--- src/rtl/adder_sched_pkg.sv ---
// adder_sched_pkg: shared state, tag and latency definitions for adder_rr_sched
package adder_sched_pkg;

    localparam int MAX_IDW = 4;
    localparam int ADD_LAT = 2;

    typedef enum logic [1:0] {
        RUN,
        DRAIN,
        HALT
    } sched_state_e;

    typedef struct packed {
        logic               vld;
        logic [MAX_IDW-1:0] id;
    } tag_t;

endpackage

--- src/rtl/rr_arbiter.sv ---
// rr_arbiter: one-hot round-robin grant, searching upward from ptr with wrap
module rr_arbiter #(
    parameter int  N   = 4,
    localparam int IDW = $clog2(N)
) (
    input  logic [N-1:0]   req,
    input  logic [IDW-1:0] ptr,
    input  logic           en,
    output logic [N-1:0]   gnt,
    output logic [IDW-1:0] idx
);

    logic [IDW-1:0] cand;
    logic           found;

    // first pending requester at or after ptr wins; N-1 wraps back to 0
    always_comb begin
        gnt   = '0;
        idx   = '0;
        cand  = '0;
        found = 1'b0;
        for (int k = 0; k < N; k++) begin
            cand = IDW'((int'(ptr) + k) % N);
            if (en && !found && req[cand]) begin
                found     = 1'b1;
                gnt[cand] = 1'b1;
                idx       = cand;
            end
        end
    end

endmodule

--- src/rtl/adder_rr_sched.sv ---
// adder_rr_sched: round-robin sharing of one pipelined adder among N_REQ requesters.
// Defining ADDER_RR_SCHED_PERF_EN adds per-requester grant counters and an adder busy counter.
module adder_rr_sched
    import adder_sched_pkg::*;
#(
    parameter int  W     = 20,
    parameter int  N_REQ = 4,
    localparam int IDW   = $clog2(N_REQ)
) (
    input  logic               clk,
    input  logic               rst_n,
    input  logic [N_REQ-1:0]   req_valid,
    output logic [N_REQ-1:0]   req_ready,
    input  logic [N_REQ*W-1:0] req_a,
    input  logic [N_REQ*W-1:0] req_b,
    output logic               add_start,
    output logic [W-1:0]       add_a,
    output logic [W-1:0]       add_b,
    input  logic [W-1:0]       add_y,
    input  logic               add_valid,
    output logic               resp_valid,
    output logic [IDW-1:0]     resp_id,
    output logic [W-1:0]       resp_y,
    input  logic               halt_req,
    output logic               halted,
    output logic               tag_err
`ifdef ADDER_RR_SCHED_PERF_EN
    ,
    output logic [N_REQ*16-1:0] grant_cnt,
    output logic [31:0]         busy_cnt
`endif
);

    sched_state_e     state;
    logic [IDW-1:0]   rr_ptr;
    logic [N_REQ-1:0] gnt;
    logic [IDW-1:0]   gnt_idx;
    logic             xfer;
    logic [W-1:0]     b_q;
    tag_t             tag_q [ADD_LAT];
    logic             pipe_clear;
    logic             unused_tag_id;

    rr_arbiter #(.N(N_REQ)) u_arb (
        .req (req_valid),
        .ptr (rr_ptr),
        .en  (state == RUN && !halt_req),
        .gnt (gnt),
        .idx (gnt_idx)
    );

    assign req_ready     = gnt;
    assign xfer          = |gnt;
    assign add_start     = xfer;
    assign add_a         = xfer ? req_a[int'(gnt_idx)*W +: W] : '0;
    assign add_b         = b_q;
    assign resp_valid    = add_valid;
    assign resp_y        = add_y;
    assign resp_id       = tag_q[ADD_LAT-1].id[IDW-1:0];
    assign unused_tag_id = ^tag_q[ADD_LAT-1].id;

    // pipeline is empty after this edge when no stage ahead of the tail holds a tag
    always_comb begin
        pipe_clear = 1'b1;
        for (int k = 0; k < ADD_LAT-1; k++) pipe_clear = pipe_clear & !tag_q[k].vld;
    end

    // capture operand B and the owner tag on transfer, age tags toward the result
    always_ff @(posedge clk or negedge rst_n) begin
        if (!rst_n) begin
            rr_ptr <= '0;
            b_q    <= '0;
            for (int k = 0; k < ADD_LAT; k++) tag_q[k] <= '0;
        end else begin
            tag_q[0] <= tag_t'{vld: xfer, id: MAX_IDW'(gnt_idx)};
            for (int k = 1; k < ADD_LAT; k++) tag_q[k] <= tag_q[k-1];
            if (xfer) begin
                b_q    <= req_b[int'(gnt_idx)*W +: W];
                rr_ptr <= (int'(gnt_idx) == N_REQ-1) ? '0 : gnt_idx + IDW'(1);
            end
        end
    end

    // RUN/DRAIN/HALT sequencing with halted registered alongside the state
    always_ff @(posedge clk or negedge rst_n) begin
        if (!rst_n) begin
            state  <= RUN;
            halted <= 1'b0;
        end else begin
            case (state)
                RUN: if (halt_req) state <= DRAIN;
                DRAIN: begin
                    if (!halt_req) state <= RUN;
                    else if (pipe_clear) begin
                        state  <= HALT;
                        halted <= 1'b1;
                    end
                end
                HALT: begin
                    if (!halt_req) begin
                        state  <= RUN;
                        halted <= 1'b0;
                    end
                end
                default: state <= RUN;
            endcase
        end
    end

    // any disagreement between adder valid and the tail tag is latched until reset
    always_ff @(posedge clk or negedge rst_n) begin
        if (!rst_n) tag_err <= 1'b0;
        else if (add_valid != tag_q[ADD_LAT-1].vld) tag_err <= 1'b1;
    end

`ifdef ADDER_RR_SCHED_PERF_EN
    // per-requester saturating transfer counts and a wrapping count of issue cycles
    always_ff @(posedge clk or negedge rst_n) begin
        if (!rst_n) begin
            grant_cnt <= '0;
            busy_cnt  <= '0;
        end else begin
            if (add_start) busy_cnt <= busy_cnt + 32'd1;
            for (int i = 0; i < N_REQ; i++)
                if (gnt[i] && grant_cnt[i*16 +: 16] != 16'hFFFF)
                    grant_cnt[i*16 +: 16] <= grant_cnt[i*16 +: 16] + 16'd1;
        end
    end
`endif

endmodule
--- config.mk ---
export PLATFORM = ihp-sg13g2
export DESIGN_NAME = adder_rr_sched
export DESIGN_NICKNAME = d
export VERILOG_FILES = /design/src/rtl/adder_sched_pkg.sv /design/src/rtl/rr_arbiter.sv /design/src/rtl/adder_rr_sched.sv
export SDC_FILE = /design/constraint.sdc
export NUM_CORES = 1
export LEC_CHECK = 0
export BUFFER_PORTS_ARGS = -buffer_cell sg13g2_buf_2
export CORE_MARGIN = 35
export CORE_UTILIZATION = 38
export CTS_BUF_LIST = sg13g2_buf_4 sg13g2_buf_8
export CTS_CLUSTER_SIZE = 5
export DETAILED_ROUTE_END_ITERATION = 8
export PLACE_DENSITY = 0.78
export SLEW_MARGIN = 20
export SYNTH_ARGS = -nofsm -noshare
export SYNTH_HDL_FRONTEND = slang
export SYNTH_HIERARCHICAL = 1
export SYNTH_SLANG_ARGS = --single-unit
--- constraint.sdc ---
create_clock -name clk -period 1.6 [get_ports clk]
set_input_delay 0.16 -clock clk [delete_from_list [all_inputs] [get_ports clk]]
set_output_delay 0.16 -clock clk [all_outputs]
set_load 0.05 [all_outputs]
# Word level (Yosys, flattened, before mapping)

Index checks and enable logic that the tools add are counted.

Bits in registers: 32
Bits in latches: 0
RAM bits: 0
Memory bits (read-only): 0
Bits of input ports: 188
Output and inout port bits: 70
Logic and storage cells: 95
Memories kept: 0

Add/subtract/negate cells: 4
Multiply operators: 1
Divide/modulo/power cells: 0
Magnitude comparators: 8
Equal/unequal tests: 9
Shifts and indexed selects: 2
Muxes and demuxes: 38
Bitwise logic cells: 3
Reductions and logical operators: 21

Operators with widths:

| cell                                                 | number |
|---|---|
| indexed part select 80 x 32 -> 20 bit                | 1 |
| indexed part select 80 x 8 -> 20 bit                 | 1 |
| two-way mux 20 bit                                   | 1 |
| two-way mux 2 bit                                    | 9 |
| two-way mux 4 bit                                    | 4 |
| two-way mux 1 bit                                    | 14 |
| logical AND 1 bit                                    | 12 |
| < comparator 2 x 3 -> 1 bit (second input constant)  | 4 |
| OR 4 bit                                             | 3 |
| binary-select mux 1 bit (select 2 bit)               | 4 |
| demux 1 bit (select 2 bit)                           | 4 |
| >= comparator 2 x 1 -> 1 bit (second input constant) | 4 |
| inequality test 2 bit (second input constant)        | 4 |
| one-hot mux 2 bit (3 select lines)                   | 1 |
| multiplier 2 x 3 -> 5 bit (second input constant)    | 1 |
| adder 2 x 1 -> 2 bit (second input constant)         | 2 |
| adder 2 bit (second input constant)                  | 2 |
| equality test 2 x 1 -> 1 bit (second input constant) | 2 |
| zero test 1 bit                                      | 4 |
| AND reduction 4 bit                                  | 1 |
| OR reduction 4 bit                                   | 1 |
| inequality test 3 bit (second input constant)        | 1 |
| AND reduction 3 bit                                  | 1 |
| equality test 2 bit (second input constant)          | 1 |
| other kinds (4)                                      | 4 |

# Longest topological paths before layout

Gate-level depths: netlist of the first run.

Depth after elaboration: 19
Gate-level depth with buffers: 10
Mapped depth without buffers: 8

# Modules after synthesis

Netlist of the first run, hierarchy kept.

By module, submodules not included:

| module         | instances | cells each | area an instance (µm²) | sequential area each (µm²) |
|---|---|---|---|---|
| adder_rr_sched | 1         | 169        | 4,403.5                | 1,567.6 |
| rr_arbiter     | 1         | 41         | 395.5                  | 0.0 |

# Worst setup path before layout of the first run

Ideal clock, no wire load.

Path kind: flip-flop to output port
Start point: register state[1]
End point: output add_a[10]
Data arrival time: 1.715 ns
Data required time: 1.440 ns
Path slack: -0.275 ns
Cell stages (with the launch flop): 9
Buffers on the path: 2
Path through: dfrbpq_1 nor3_1 and2_1 o21ai_1 a21oi_1 nor4_2 buf_8 buf_2 nor2b_1

Elaborated cells between the ends (all ways): 30
Classes of those cells: 1 x mul; 1 x shift; 12 x mux; 3 x bitwise; 13 x reduce/logical

RTL lines:

| item                           | RTL line             | source |
|---|---|---|
| start, declared                | adder_rr_sched.sv:34 | `sched_state_e state;` |
| start signal, assigned         | adder_rr_sched.sv:87 | `state <= RUN;` |
| start signal, assigned         | adder_rr_sched.sv:91 | `RUN: if (halt_req) state <= DRAIN;` |
| start signal, assigned         | adder_rr_sched.sv:93 | `if (!halt_req) state <= RUN;` |
| zero test 2 bit (*)            | adder_rr_sched.sv:47 | `.en (state == RUN && !halt_req),` |
| logical AND 1 bit (*)          | adder_rr_sched.sv:47 |  |
| logical AND 1 bit              | rr_arbiter.sv:24     | `if (en && !found && req[cand]) begin` |
| two-way mux 1 bit              | rr_arbiter.sv:24     |  |
| zero test 1 bit                | rr_arbiter.sv:24     |  |
| logical AND 1 bit (2 in a row) | rr_arbiter.sv:24     |  |
| two-way mux 1 bit              | rr_arbiter.sv:24     |  |
| zero test 1 bit                | rr_arbiter.sv:24     |  |
| logical AND 1 bit (2 in a row) | rr_arbiter.sv:24     |  |
| two-way mux 1 bit              | rr_arbiter.sv:24     |  |
| zero test 1 bit                | rr_arbiter.sv:24     |  |
| logical AND 1 bit (2 in a row) | rr_arbiter.sv:24     |  |
| two-way mux 4 bit (*)          | rr_arbiter.sv:24     |  |
| via req_ready[3]               | adder_rr_sched.sv:13 | `output logic [N_REQ-1:0] req_ready,` |
| OR reduction 4 bit (*)         | adder_rr_sched.sv:53 | `assign xfer = \|gnt;` |
| two-way mux 20 bit (*)         | adder_rr_sched.sv:55 | `assign add_a = xfer ? req_a[int'(gnt_idx)*W +: W] : '0;` |
| end, declared                  | adder_rr_sched.sv:17 | `output logic [W-1:0] add_a,` |

The timed path passes the listed nets; every way through them passes the cells marked *.

# Final worst setup path of the first run

Start point: register rr_ptr[0]
End point: output add_a[7]

Cells in the longest elaborated chain, start to end: 19
Elaborated cells between the ends (all ways): 59
Classes of those cells: 3 x add/sub; 1 x mul; 8 x order compare; 1 x shift; 28 x mux; 3 x bitwise; 15 x reduce/logical

Ends and longest elaborated chain:

| item                                    | RTL line             | source |
|---|---|---|
| start, declared                         | adder_rr_sched.sv:35 | `logic [IDW-1:0] rr_ptr;` |
| start signal, assigned                  | adder_rr_sched.sv:79 | `rr_ptr <= (int'(gnt_idx) == N_REQ-1) ? '0 : gnt_idx + IDW'(1);` |
| binary-select mux 1 bit (select 2 bit)  | rr_arbiter.sv:24     |  |
| two-way mux 1 bit (implied by the code) | rr_arbiter.sv:24     |  |
| logical AND 1 bit                       | rr_arbiter.sv:24     |  |
| two-way mux 1 bit                       | rr_arbiter.sv:24     |  |
| zero test 1 bit                         | rr_arbiter.sv:24     |  |
| logical AND 1 bit (2 in a row)          | rr_arbiter.sv:24     |  |
| two-way mux 1 bit                       | rr_arbiter.sv:24     |  |
| zero test 1 bit                         | rr_arbiter.sv:24     |  |
| logical AND 1 bit (2 in a row)          | rr_arbiter.sv:24     |  |
| two-way mux 1 bit                       | rr_arbiter.sv:24     |  |
| zero test 1 bit                         | rr_arbiter.sv:24     |  |
| logical AND 1 bit (2 in a row)          | rr_arbiter.sv:24     |  |
| two-way mux 2 bit                       | rr_arbiter.sv:24     |  |
| multiplier 2 x 3 -> 5 bit               | adder_rr_sched.sv:55 |  |
| indexed part select 80 x 32 -> 20 bit   | adder_rr_sched.sv:55 |  |
| two-way mux 20 bit (*)                  | adder_rr_sched.sv:55 |  |

Mark *: on every way between the ends. The rest lies on a longest branch, timed or not. The select of a mux whose other input is x is not followed.

==> summary.txt, run 1 <==
Detailed routing
  • Pre-antenna DRT Iters: 4
  • Detail Route Antenna Nets: 0
  • WL final: 19.0 mm
  • Residual DRC count: 0
  • Vias: between 2000 and 2500
  • DRT iter0 DRCs: ~150
  • DR WL/cell: about 43 microns
  • Via density: 5.59

Synthesis
  • Xor/xnor share of the synthesized area: less than 1%
  • Synth unique cells: 29
  • Mux cell area share after synthesis: between 30% and 40%
  • Synth top cells by count: mux4_1 (40), dfrbpq_1 (32), buf_1 (23), nor2b_1 (23), mux2_1 (20)
  • Largest family of logic cells by synthesized area: multiplexers
  • Synth top area share: roughly 33%
  • Synth area leaders: dfrbpq_1 (33%), mux4_1 (32%), mux2_1 (7.6%), buf_16 (6.6%), nor2b_1 (4.3%)
  • Most common cell in the netlist: mux4_1
  • Compound-gate portion of the synthesized area: 3.82%
  • Gate count after technology mapping: 210
  • Syn_nets: a little under 400
  • Cell area after synthesis: between 0.004 and 0.005 sq mm
  • Synth Register Bits: 32
  • Post-synthesis sequential area ratio: between 30% and 40%
  • Synth Area per Inst: 22.9 sq um
  • Synth Flop Type: dfrbpq_1
  • Leading area contributor after synthesis: dfrbpq_1
  • Simple-gate share of the synthesized area: 10.5%
  • Yosys warns: 4

Die
  • Full die area: 0.0333 sq mm
  • Row cnt: 28
  • Initial core utilization: 40.4%
  • Die width: 182 microns
  • Core Region: around 0.012 sq mm
  • Ports: 258
  • Tap cells: 0
  • Floorplan die height: 182 microns

STA
  • Tcrit/Tclk final: 107%
  • Tmin final: 1.71 ns
  • Hold WS: 0.140 ns
  • Setup violators final: 20
  • Fin. Hold Viols: 0
  • Worst Tran Pin Value: 0.297 ns
  • Final Skew: 0.00288 ns
  • Pins Over Slew Limit: 0
  • Max frequency: 586 MHz
  • Max-fanout violation count: 0
  • RSZ-0062 raised after global routing: yes
  • Slew Limit Headroom: about nine tenths
  • Post-route setup slack: -0.107 ns

Final layout
  • Final nets: 636
  • Final core occ: 61.6%
  • Syn-to-layout area delta: 52.6%
  • Fraction of layout cells with a size suffix above 1: ~65%
  • Fillers: 595
  • ANT cells: 0

Min path
  • Hold Startpoint: halt_req
  • Worst Hold Class: in2reg

Clock network
  • TritonCTS Sinks: 32
  • Clock Latency Late Sink: 0.22 ns
  • Cts bufs inserted: 9
  • CTS Hold Bufs: 0
  • H-tree levels: 3
  • CTS tree: done
  • Clock Tree Root: buf_4
  • Maximum root-to-sink buffer count: 2
  • Clk pin slew, worst setup/hold paths: 0.04 ns

Global routing
  • Total GRT Usage: between 7 and 8%
  • First-pass GRT wire length: between 20 and 25 mm
  • Initial antenna violation count: 0
  • GR Overflow Total: 0
  • Largest net degree at the start of global routing: 9
  • Vias in the first global route: 2674

Power and ir drop
  • Peak VDD IR: 13.3 mV
  • PD cells: 773 mW/mm^2
  • Pleak: 0.357 uW

Placed design
  • Port buffer count: 217
  • Dpl hpwl: between 15 and 20 mm
  • GP Congestion: 0.649

Setup path
  • Critical Setup Path Class: reg2out
  • Critical Path End Type: output port
  • CP Launch Point: rr_ptr[0]$_DFFE_PN0P_
  • Critical path fanouts, max: 8
  • WP data arrival: around 1.6 ns
  • Startpoint Class: flop
  • Worst Path Required: 1.44 ns
  • Worst R2R Start: state[1]$_DFFE_PN0P_

Status
  • Status: finished with violations
  • Failing checks: negative setup slack

Job
  • Max Cap Viol: 0
## registers in the layout (all words and copies together) (netlist names)
register,cells
halted,1
tag_q,4
add_b,20
rr_ptr,2
resp_id,2
tag_err,1
state,2
## layout by cell type, fill, tap and decap left out, drive strengths merged
cell    synthesis  layout
buf            39     275
and3            1       1
a21o            1       1
dfrbpq         32      32
a21oi           8       8
inv             4       4
nand4           1       1
xnor2           2       2
mux2           20      20
nand3           5       5
nor2b          23      23
o21ai           9       9
mux4           40      40
or2             2       2
nand2b          9       9
nand2           4       4
a22oi           1       1
or3             1       1
and2            1       1
nor2            3       3
nor4            1       1
nor3            3       3
## critical path, stage by stage (launching register included)
cell and delay [ns]:
dfrbpq_2 0.22, nand2b_2 0.14, a22oi_1 0.13, nor2_1 0.06, or2_1 0.12, nor4_2 0.22
buf_8 0.15, buf_2 0.08, buf_8 0.08, nor2b_2 0.04, buf_8 0.09
## logic make-up (layout without fill, tap and decap cells)
logic type                after synthesis  in the layout
muxes                                  60             60
and+or+nand+nor                        54             54
buffers and inverters                  43            279
DFF                                    32             32
AOI/OAI and AO/OA                      19             19
xor gates and xnor gates                2              2
## path summary, 6_finish.rpt
path,slack [ns],to,depth (start not counted)
worst max register to register,0.05,add_b[6]$_DFFE_PN0P_,11
max in group asynchronous,1.01,tag_q[9]$_DFF_PN0_,3
min in group asynchronous,0.18,add_b[7]$_DFFE_PN0P_,1
worst min-delay path,0.14,state[1]$_DFFE_PN0P_,3
worst min register to register,0.19,resp_id[0]$_DFF_PN0_,0
worst max-delay path,-0.11,add_a[7],10
## report_power, final
part,switching (uW),internal (uW)
clock,178,205
combinational,1720,1850
sequential,133,1570
## layout make-up
cell class                      count  area, sq um  area share (%)
Clock buffer                        9          131            1.78
Inverter                            4         23.6           0.322
Multi-Input combinational cell    135         2710            37.0
Sequential cell                    32         1570            21.5
Timing Repair Buffer              266         2880            39.4
## per-stage QoR
stage	cell area (sq um)	setup TNS, ns	setup WS (ns)	std cells	power (uW)
6_report	7320	-1.54	-0.107	446	5660
5_1_grt	7320	-3.95	-0.208	446	5910
4_1_cts	7160	-1.42	-0.0963	438	5560
3_5_place_dp	6670	-0.557	-0.0637	421	4880
3_3_place_gp	6670	-0.0696	-0.0110	421	4820
2_1_floorplan	4890	0	0.00177	210	4190
## routing by layer
metal | vias up | global-route usage (%) | part of all wire, % | routed length (microns)
Metal5 | - | 0 | 0 | 0
Metal4 | 0 | 0 | 0.85 | 161
Metal3 | 41 | 12.5 | 48 | 9020
Metal2 | 1136 | 16.6 | 52 | 9800
Metal1 | 1315 | - | - | -
## repair_timing
| item | 4_1_cts | 5_1_grt |
|---|---|---|
| resized for setup | 40 | 15 |
| setup buffers | 9 | 8 |
| pin swaps | 4 | 0 |
| endpoints found under the setup margin | 27 | 38 |
Note: power is estimated with default switching activity, not from simulation.
==> run 2, diff against run 1 <==
--- a/config.mk
+++ b/config.mk
@@ -5,13 +5,15 @@
 export SDC_FILE = /design/constraint.sdc
 export NUM_CORES = 1
 export LEC_CHECK = 0
+export ABC_AREA = 1
 export BUFFER_PORTS_ARGS = -buffer_cell sg13g2_buf_2
 export CORE_MARGIN = 35
-export CORE_UTILIZATION = 38
+export CORE_UTILIZATION = 43
 export CTS_BUF_LIST = sg13g2_buf_4 sg13g2_buf_8
 export CTS_CLUSTER_SIZE = 5
 export DETAILED_ROUTE_END_ITERATION = 8
 export PLACE_DENSITY = 0.78
+export REMOVE_ABC_BUFFERS = 1
 export SLEW_MARGIN = 20
 export SYNTH_ARGS = -nofsm -noshare
 export SYNTH_HDL_FRONTEND = slang
==> run 2 against run 1 <==
The flow still finishes with violations (negative setup slack). Register-to-register slack worse by 0.37 ns. Clock skew grew 0.0018 ns. Wire length rose by 39%. Sequential share of layout area decreased by 6.3 points. Via count grew 98%. Clock-buffer cell count is the same. Die area up 15%. Highest routed layer is now Metal5.
==> summary.txt, run 2 <==
Status
  • Status: finished with violations (unchanged)
  • Failing checks: negative setup slack (unchanged)

STA
  • Post-route setup slack: -0.388 ns (was -0.107 ns)
  • Tmin final: 1.99 ns (was 1.71 ns)
  • Final Skew: 0.00469 ns (was 0.00288 ns)
  • Max-fanout violation count: 0 (unchanged)
  • Slew Limit Headroom: 90.7% (was 88.2%)
  • Tcrit/Tclk final: 124% (was 107%)
  • Fin. Hold Viols: 0 (unchanged)
  • Worst Tran Pin Value: 0.233 ns (was 0.297 ns)
  • Max frequency: 503 MHz (was 586 MHz)
  • Setup violators final: 48 (was 20)
  • RSZ-0062 raised after global routing: yes (unchanged)
  • Pins Over Slew Limit: 0 (unchanged)
  • Final TNS setup: -12.22 ns (was -1.54 ns)

Detailed routing
  • Vias: 4946 (was 2492)
  • Pre-antenna DRT Iters: 5 (was 4)
  • Detail Route Antenna Nets: 0 (unchanged)
  • Residual DRC count: 0 (unchanged)
  • WL final: 26.3 mm (was 19.0 mm)
  • Via density: 5.45 (was 5.59)
  • DR WL/cell: 29.0 microns (was 42.6 microns)
  • DRT iter0 DRCs: 470 (was 145)

Global routing
  • First-pass GRT wire length: 36.0 mm (was 25.0 mm)
  • Largest net degree at the start of global routing: 9 (unchanged)
  • Total GRT Usage: 8.44% (was 7.20%)
  • Initial antenna violation count: 0 (unchanged)
  • Vias in the first global route: 4678 (was 2674)
  • GR Overflow Total: 0 (unchanged)

Final layout
  • Fraction of layout cells with a size suffix above 1: 43.8% (was 64.6%)
  • Syn-to-layout area delta: 52.4% (was 52.6%)
  • Largest register FFs: 20 (unchanged)
  • Most common cell after layout, fill and taps aside: buf_2 (unchanged)
  • Final Cell Area: 0.0103 sq mm (was 0.00732 sq mm)
  • Most frequent cells in the layout: buf_2 (213), nand2_1 (155), buf_1 (86), inv_1 (73), nand3_1 (48) (was buf_2 (205), mux4_1 (40), dfrbpq_1 (28), buf_8 (26), buf_1 (22))
  • ANT cells: 0 (unchanged)
  • Final nets: 1097 (was 636)

Synthesis
  • Post-synthesis sequential area ratio: 23.2% (was 32.7%)
  • Leading area contributor after synthesis: dfrbpq_1 (unchanged)
  • Gate count after technology mapping: 595 (was 210)
  • Yosys warns: 4 (unchanged)
  • Most common cell in the netlist: nand2_1 (was mux4_1)
  • Synth Area per Inst: 11.4 sq um (was 22.9 sq um)
  • Synth unique cells: 27 (was 29)
  • Synth area leaders: dfrbpq_1 (23%), nand2_1 (18%), buf_8 (7.0%), a21oi_1 (6.6%), nand3_1 (6.4%) (was dfrbpq_1 (33%), mux4_1 (32%), mux2_1 (7.6%), buf_16 (6.6%), nor2b_1 (4.3%))
  • Synth Flop Type: dfrbpq_1 (unchanged)
  • Synth Register Bits: 32 (unchanged)
  • Synth top cells by count: nand2_1 (169), inv_1 (73), a21oi_1 (49) (was mux4_1 (40), dfrbpq_1 (32), buf_1 (23), nor2b_1 (23), mux2_1 (20))
  • Cell area after synthesis: 0.00676 sq mm (was 0.00480 sq mm)
  • Synth top area share: 23.2% (was 32.7%)

Min path
  • Hold Startpoint: add_valid (was halt_req)
  • Hold depth: 3 (unchanged)
  • Worst Hold Class: in2reg (unchanged)
  • Worst Hold End: tag_err$_DFFE_PN0P_ (was state[1]$_DFFE_PN0P_)

Die
  • Tap cells: 0 (unchanged)
  • Ports: 258 (unchanged)
  • Row cnt: 32 (was 28)
  • Initial core utilization: 44.6% (was 40.4%)
  • Full die area: 0.0382 sq mm (was 0.0333 sq mm)
  • Core Region: 0.0152 sq mm (was 0.0119 sq mm)
  • Die width: 195 microns (was 182 microns)
  • Floorplan die height: 195 microns (was 182 microns)

Setup path
  • Critical Setup Path Class: reg2out (unchanged)
  • Worst Path Required: 1.44 ns (about the same)
  • R2R cell count: 16 (was 11)
  • RR Endpoint: add_b[2]$_DFFE_PN0P_ (was add_b[6]$_DFFE_PN0P_)
  • Worst R2R Start: rr_ptr[0]$_DFFE_PN0P_ (was state[1]$_DFFE_PN0P_)
  • WP data arrival: 1.83 ns (was 1.55 ns)
  • Startpoint Class: flop (unchanged)
  • Critical path fanouts, max: 8 (unchanged)
  • Critical Path End Type: output port (unchanged)
  • Flop2flop setup slack: -0.32 ns (was 0.05 ns)

Placed design
  • GP Congestion: 0.579 (was 0.649)
  • Post-DP Area: 0.00897 sq mm (was 0.00667 sq mm)
  • Dpl hpwl: 22.0 mm (was 16.7 mm)
  • Port buffer count: 217 (unchanged)

Clock network
  • CTS tree: done (unchanged)
  • Clk pin slew, worst setup/hold paths: 0.04 ns (about the same)
  • Clock Latency Late Sink: 0.22 ns (about the same)
  • Clock Tree Root: buf_4 (unchanged)
  • Maximum root-to-sink buffer count: 2 (unchanged)
  • CTS Hold Bufs: 0 (unchanged)
  • Cts bufs inserted: 9 (unchanged)
  • H-tree levels: 3 (unchanged)
  • TritonCTS Sinks: 32 (unchanged)

Job
  • Max Cap Viol: 0 (unchanged)
==> run 2: kinds of logic after synthesis <==
| family | Yosys count | share of synthesized area, % |
|---|---|---|
| buf+inv | 135 | 21.4 |
| compound gates | 75 | 10.1 |
| xor+xnor | 2 | 0.429 |
| simple gates | 351 | 44.9 |
| flops | 32 | 23.2 |
==> run 2: worst max-delay path by stage <==
stage | slack [ns] | startpoint | depth (start not counted) | endpoint
finish | -0.39 | rr_ptr[0]$_DFFE_PN0P_ | 13 | add_a[13]
CTS | -0.35 | rr_ptr[0]$_DFFE_PN0P_ | 15 | add_a[3]
global route | -0.52 | rr_ptr[0]$_DFFE_PN0P_ | 16 | add_a[18]
global placement | -0.20 | halt_req | 15 | add_b[6]$_DFFE_PN0P_
detailed placement | -0.31 | halt_req | 15 | add_b[16]$_DFFE_PN0P_
floorplan | -2.33 | rr_ptr[0]$_DFFE_PN0P_ | 12 | add_a[0]
==> run 2: what timing repair did <==
| action | in CTS | in global routing |
|---|---|---|
| gates resized for setup | 115 | 46 |
| endpoints found under the setup margin | 48 | 50 |
| setup buffers | 16 | 18 |
| hold endpoints to repair | 0 | 0 |
| pin swaps | 22 | 24 |
==> run 2: final cells by class <==
class                           instances  area (sq um)
Fill cell                             774          4850
Timing Repair Buffer                  361          4110
Multi-Input combinational cell        428          4040
Sequential cell                        32          1570
Inverter                               77           448
Clock buffer                            9           131
==> run 2: routing by layer <==
| layer | track usage [%] | up-vias | routed length [microns] |
|---|---|---|---|
| Metal4 | 0.280 | 6 | 1490 |
| Metal2 | 23.5 | 2262 | 15200 |
| Metal3 | 11.0 | 209 | 9380 |
| Metal5 | 0.341 | - | 270 |
| Metal1 | - | 2469 | - |
==> run 2: worst max-delay path: stages (launching register included) <==
cell and delay [ns]:
dfrbpq_2 0.23, nand2_1 0.07, o21ai_1 0.07, nand3_1 0.15, nand3_1 0.09, buf_1 0.13
o21ai_1 0.08, nand3b_1 0.18, inv_4 0.08, buf_16 0.09, buf_2 0.10, nand3_1 0.12
a21oi_2 0.11, buf_8 0.10
==> run 2: through the flow <==
| stage | utilization, % | std cells | hold slack, ns | setup WS (ns) |
|---|---|---|---|---|
| 2_1_floorplan | - | 537 | 0.184 | -2.33 |
| 3_3_place_gp | 59.2 | 875 | 0.185 | -0.201 |
| 3_5_place_dp | 59.2 | 875 | 0.184 | -0.310 |
| 4_1_cts | 65.3 | 896 | 0.160 | -0.353 |
| 5_1_grt | 68.0 | 907 | 0.161 | -0.525 |
| 6_report | 68.0 | 907 | 0.161 | -0.388 |
Power of run 2 is left out: the tool's default activity adds up to more than one toggle a clock period on the data nets, which glitch-free logic cannot reach.
==> run 3, diff against run 2 <==
--- a/config.mk
+++ b/config.mk
@@ -14,6 +14,7 @@
 export DETAILED_ROUTE_END_ITERATION = 8
 export PLACE_DENSITY = 0.78
 export REMOVE_ABC_BUFFERS = 1
+export SETUP_SLACK_MARGIN = 0.05
 export SLEW_MARGIN = 20
 export SYNTH_ARGS = -nofsm -noshare
 export SYNTH_HDL_FRONTEND = slang
==> run 3 against run 2 <==
The run still ends with negative setup slack unresolved. Setup slack got worse by 0.015 ns. Flip-flop and latch count unchanged. Utilization rose by 0.060 points. Final cell count up 0.11%. Wire length grew 0.13%. Sequential share of layout area barely moved. Non-clock buffer count grew 1. Clock skew about the same. Via count rose by 0.16%. Critical endpoint unchanged. Die area stayed put. Maximum frequency is 0.73% lower. Design area about the same.
==> summary.txt, run 3 (synthesized netlist as in run 2, its figures left out) <==
Final layout
  • ANT cells: 0 (unchanged)
  • Syn-to-layout area delta: 52.5% (was 52.4%)
  • Largest register FFs: 20 (unchanged)
  • Most frequent cells in the layout: buf_2 (214), nand2_1 (155), buf_1 (86), inv_1 (73), nand3_1 (48) (was buf_2 (213), nand2_1 (155), buf_1 (86), inv_1 (73), nand3_1 (48))
  • Final nets: 1098 (was 1097)
  • Fraction of layout cells with a size suffix above 1: 43.8% (about the same)
  • Fillers: 775 (was 774)
  • Most common cell after layout, fill and taps aside: buf_2 (unchanged)
  • Non-filler cells, final: 908 (was 907)

Detailed routing
  • WL final: 26.4 mm (was 26.3 mm)
  • Detail Route Antenna Nets: 0 (unchanged)
  • Residual DRC count: 0 (unchanged)
  • DR WL/cell: 29.1 microns (was 29.0 microns)
  • Via density: 5.46 (was 5.45)
  • Vias: 4954 (was 4946)
  • Pre-antenna DRT Iters: 4 (was 5)
  • DRT iter0 DRCs: 466 (was 470)

STA
  • Max-fanout violation count: 0 (unchanged)
  • RSZ-0062 raised after global routing: yes (unchanged)
  • Worst Tran Pin Value: 0.233 ns (about the same)
  • Slew Limit Headroom: 90.7% (about the same)
  • Tmin final: 2.00 ns (was 1.99 ns)
  • Post-route setup slack: -0.403 ns (was -0.388 ns)
  • Setup violators final: 48 (unchanged)
  • Fin. Hold Viols: 0 (unchanged)
  • Pins Over Slew Limit: 0 (unchanged)
  • Final Skew: 0.00467 ns (was 0.00469 ns)
  • Max frequency: 499 MHz (was 503 MHz)
  • Tcrit/Tclk final: 125% (was 124%)
  • Final TNS setup: -12.60 ns (was -12.22 ns)

Setup path
  • Critical Path End Type: output port (unchanged)
  • Critical path fanouts, max: 8 (unchanged)
  • RR Endpoint: add_b[2]$_DFFE_PN0P_ (unchanged)
  • Critical Setup Path Class: reg2out (unchanged)
  • Worst path slowest cell: dfrbpq_2 (unchanged)
  • CP most frequent cell: nand3_1 (unchanged)
  • CP Cell Sequence: nand2_1, o21ai_1, nand3_1, nand3_1, buf_1, o21ai_1, nand3b_1, inv_4, buf_16, buf_2, nand3_1, a21oi_2, buf_8 (unchanged)
  • Flop2flop setup slack: -0.34 ns (was -0.32 ns)
  • Worst Path Required: 1.44 ns (about the same)
  • R2R cell count: 16 (unchanged)
  • Startpoint Class: flop (unchanged)
  • Worst R2R Start: rr_ptr[0]$_DFFE_PN0P_ (unchanged)
  • WP data arrival: 1.84 ns (was 1.83 ns)
  • Slowest stage delay, CP: 0.23 ns (about the same)

Placed design
  • Dpl hpwl: 22.0 mm (unchanged)
  • Port buffer count: 217 (unchanged)
  • GP Congestion: 0.579 (unchanged)
  • Cell count after placement: 875 (unchanged)
  • Pre-CTS WS: -0.310 ns (unchanged)

Global routing
  • Vias in the first global route: 4678 (unchanged)
  • First-pass GRT wire length: 36.0 mm (unchanged)
  • Largest net degree at the start of global routing: 9 (unchanged)
  • Total GRT Usage: 8.44% (unchanged)
  • Initial antenna violation count: 0 (unchanged)
  • GR Overflow Total: 0 (unchanged)

Clock network
  • H-tree levels: 3 (unchanged)
  • Maximum root-to-sink buffer count: 2 (unchanged)
  • Cts bufs inserted: 9 (unchanged)
  • Clock Latency Late Sink: 0.22 ns (about the same)
  • Clk pin slew, worst setup/hold paths: 0.04 ns (about the same)
  • TritonCTS Sinks: 32 (unchanged)
  • Clock Tree Root: buf_4 (unchanged)
  • CTS tree: done (unchanged)

Die
  • Row cnt: 32 (unchanged)
  • Floorplan die height: 195 microns (unchanged)
  • Core Region: 0.0152 sq mm (unchanged)
  • Die width: 195 microns (unchanged)
  • Full die area: 0.0382 sq mm (unchanged)
  • Tap cells: 0 (unchanged)
  • Ports: 258 (unchanged)
  • Initial core utilization: 44.6% (unchanged)

Job
  • Max Cap Viol: 0 (unchanged)

Min path
  • Hold depth: 3 (unchanged)
  • Worst Hold End: tag_err$_DFFE_PN0P_ (unchanged)
  • Worst Hold Class: in2reg (unchanged)
  • Hold Startpoint: add_valid (unchanged)

Status
  • Status: finished with violations (unchanged)
  • Failing checks: negative setup slack (unchanged)
[run 3: cell types whose count changed in the layout (fill, tap and decap cells not counted)]
cell   before  now
buf_2     213  214
[run 3: worst max-delay path: cells and delay by family, from the launching register on]
family          cells  cell delay, ns
simple gates        5            0.62
buf+inv             5            0.50
compound gates      3            0.27
flops               1            0.23
[run 3: layer usage]
metal	vias up	routed length [microns]	global-route usage, %
Metal1	2471	-	-
Metal2	2278	15300	23.5
Metal3	201	9400	11.0
Metal4	4	1400	0.280
Metal5	-	268	0.341
[run 3: area by class of cell]
class | instances | area, sq um | area share [%]
clock buffers | 9 | 131 | 1.27
inverters | 77 | 448 | 4.34
multi-input cells | 428 | 4040 | 39.2
flip-flops and latches | 32 | 1570 | 15.2
repair buffers | 362 | 4120 | 39.9
[run 3: timing repair]
item,CTS,global route
setup buffers,16,18
resized for setup,115,46
endpoints found under the setup margin,50,50
hold buffers,0,0
pin swaps,22,24
[run 3: worst max-delay path by stage]
stage	startpoint	endpoint	slack, ns	cells after the start
floorplan	rr_ptr[0]$_DFFE_PN0P_	add_a[0]	-2.33	12
global placement	halt_req	add_b[6]$_DFFE_PN0P_	-0.20	15
detailed placement	halt_req	add_b[16]$_DFFE_PN0P_	-0.31	15
CTS	rr_ptr[0]$_DFFE_PN0P_	add_a[3]	-0.35	15
global route	rr_ptr[0]$_DFFE_PN0P_	add_a[18]	-0.52	16
finish	rr_ptr[0]$_DFFE_PN0P_	add_a[13]	-0.40	13
[run 3: stage by stage]
step,cell area [sq um],hold WS [ns],utilization [%]
final,10300,0.161,68.1
after detailed placement,8970,0.184,59.2
after CTS,9890,0.160,65.3
after global routing,10300,0.161,68.1
after floorplan,5760,0.184,-
after global placement,8970,0.185,59.2
Power of run 3 is left out for the same reason.
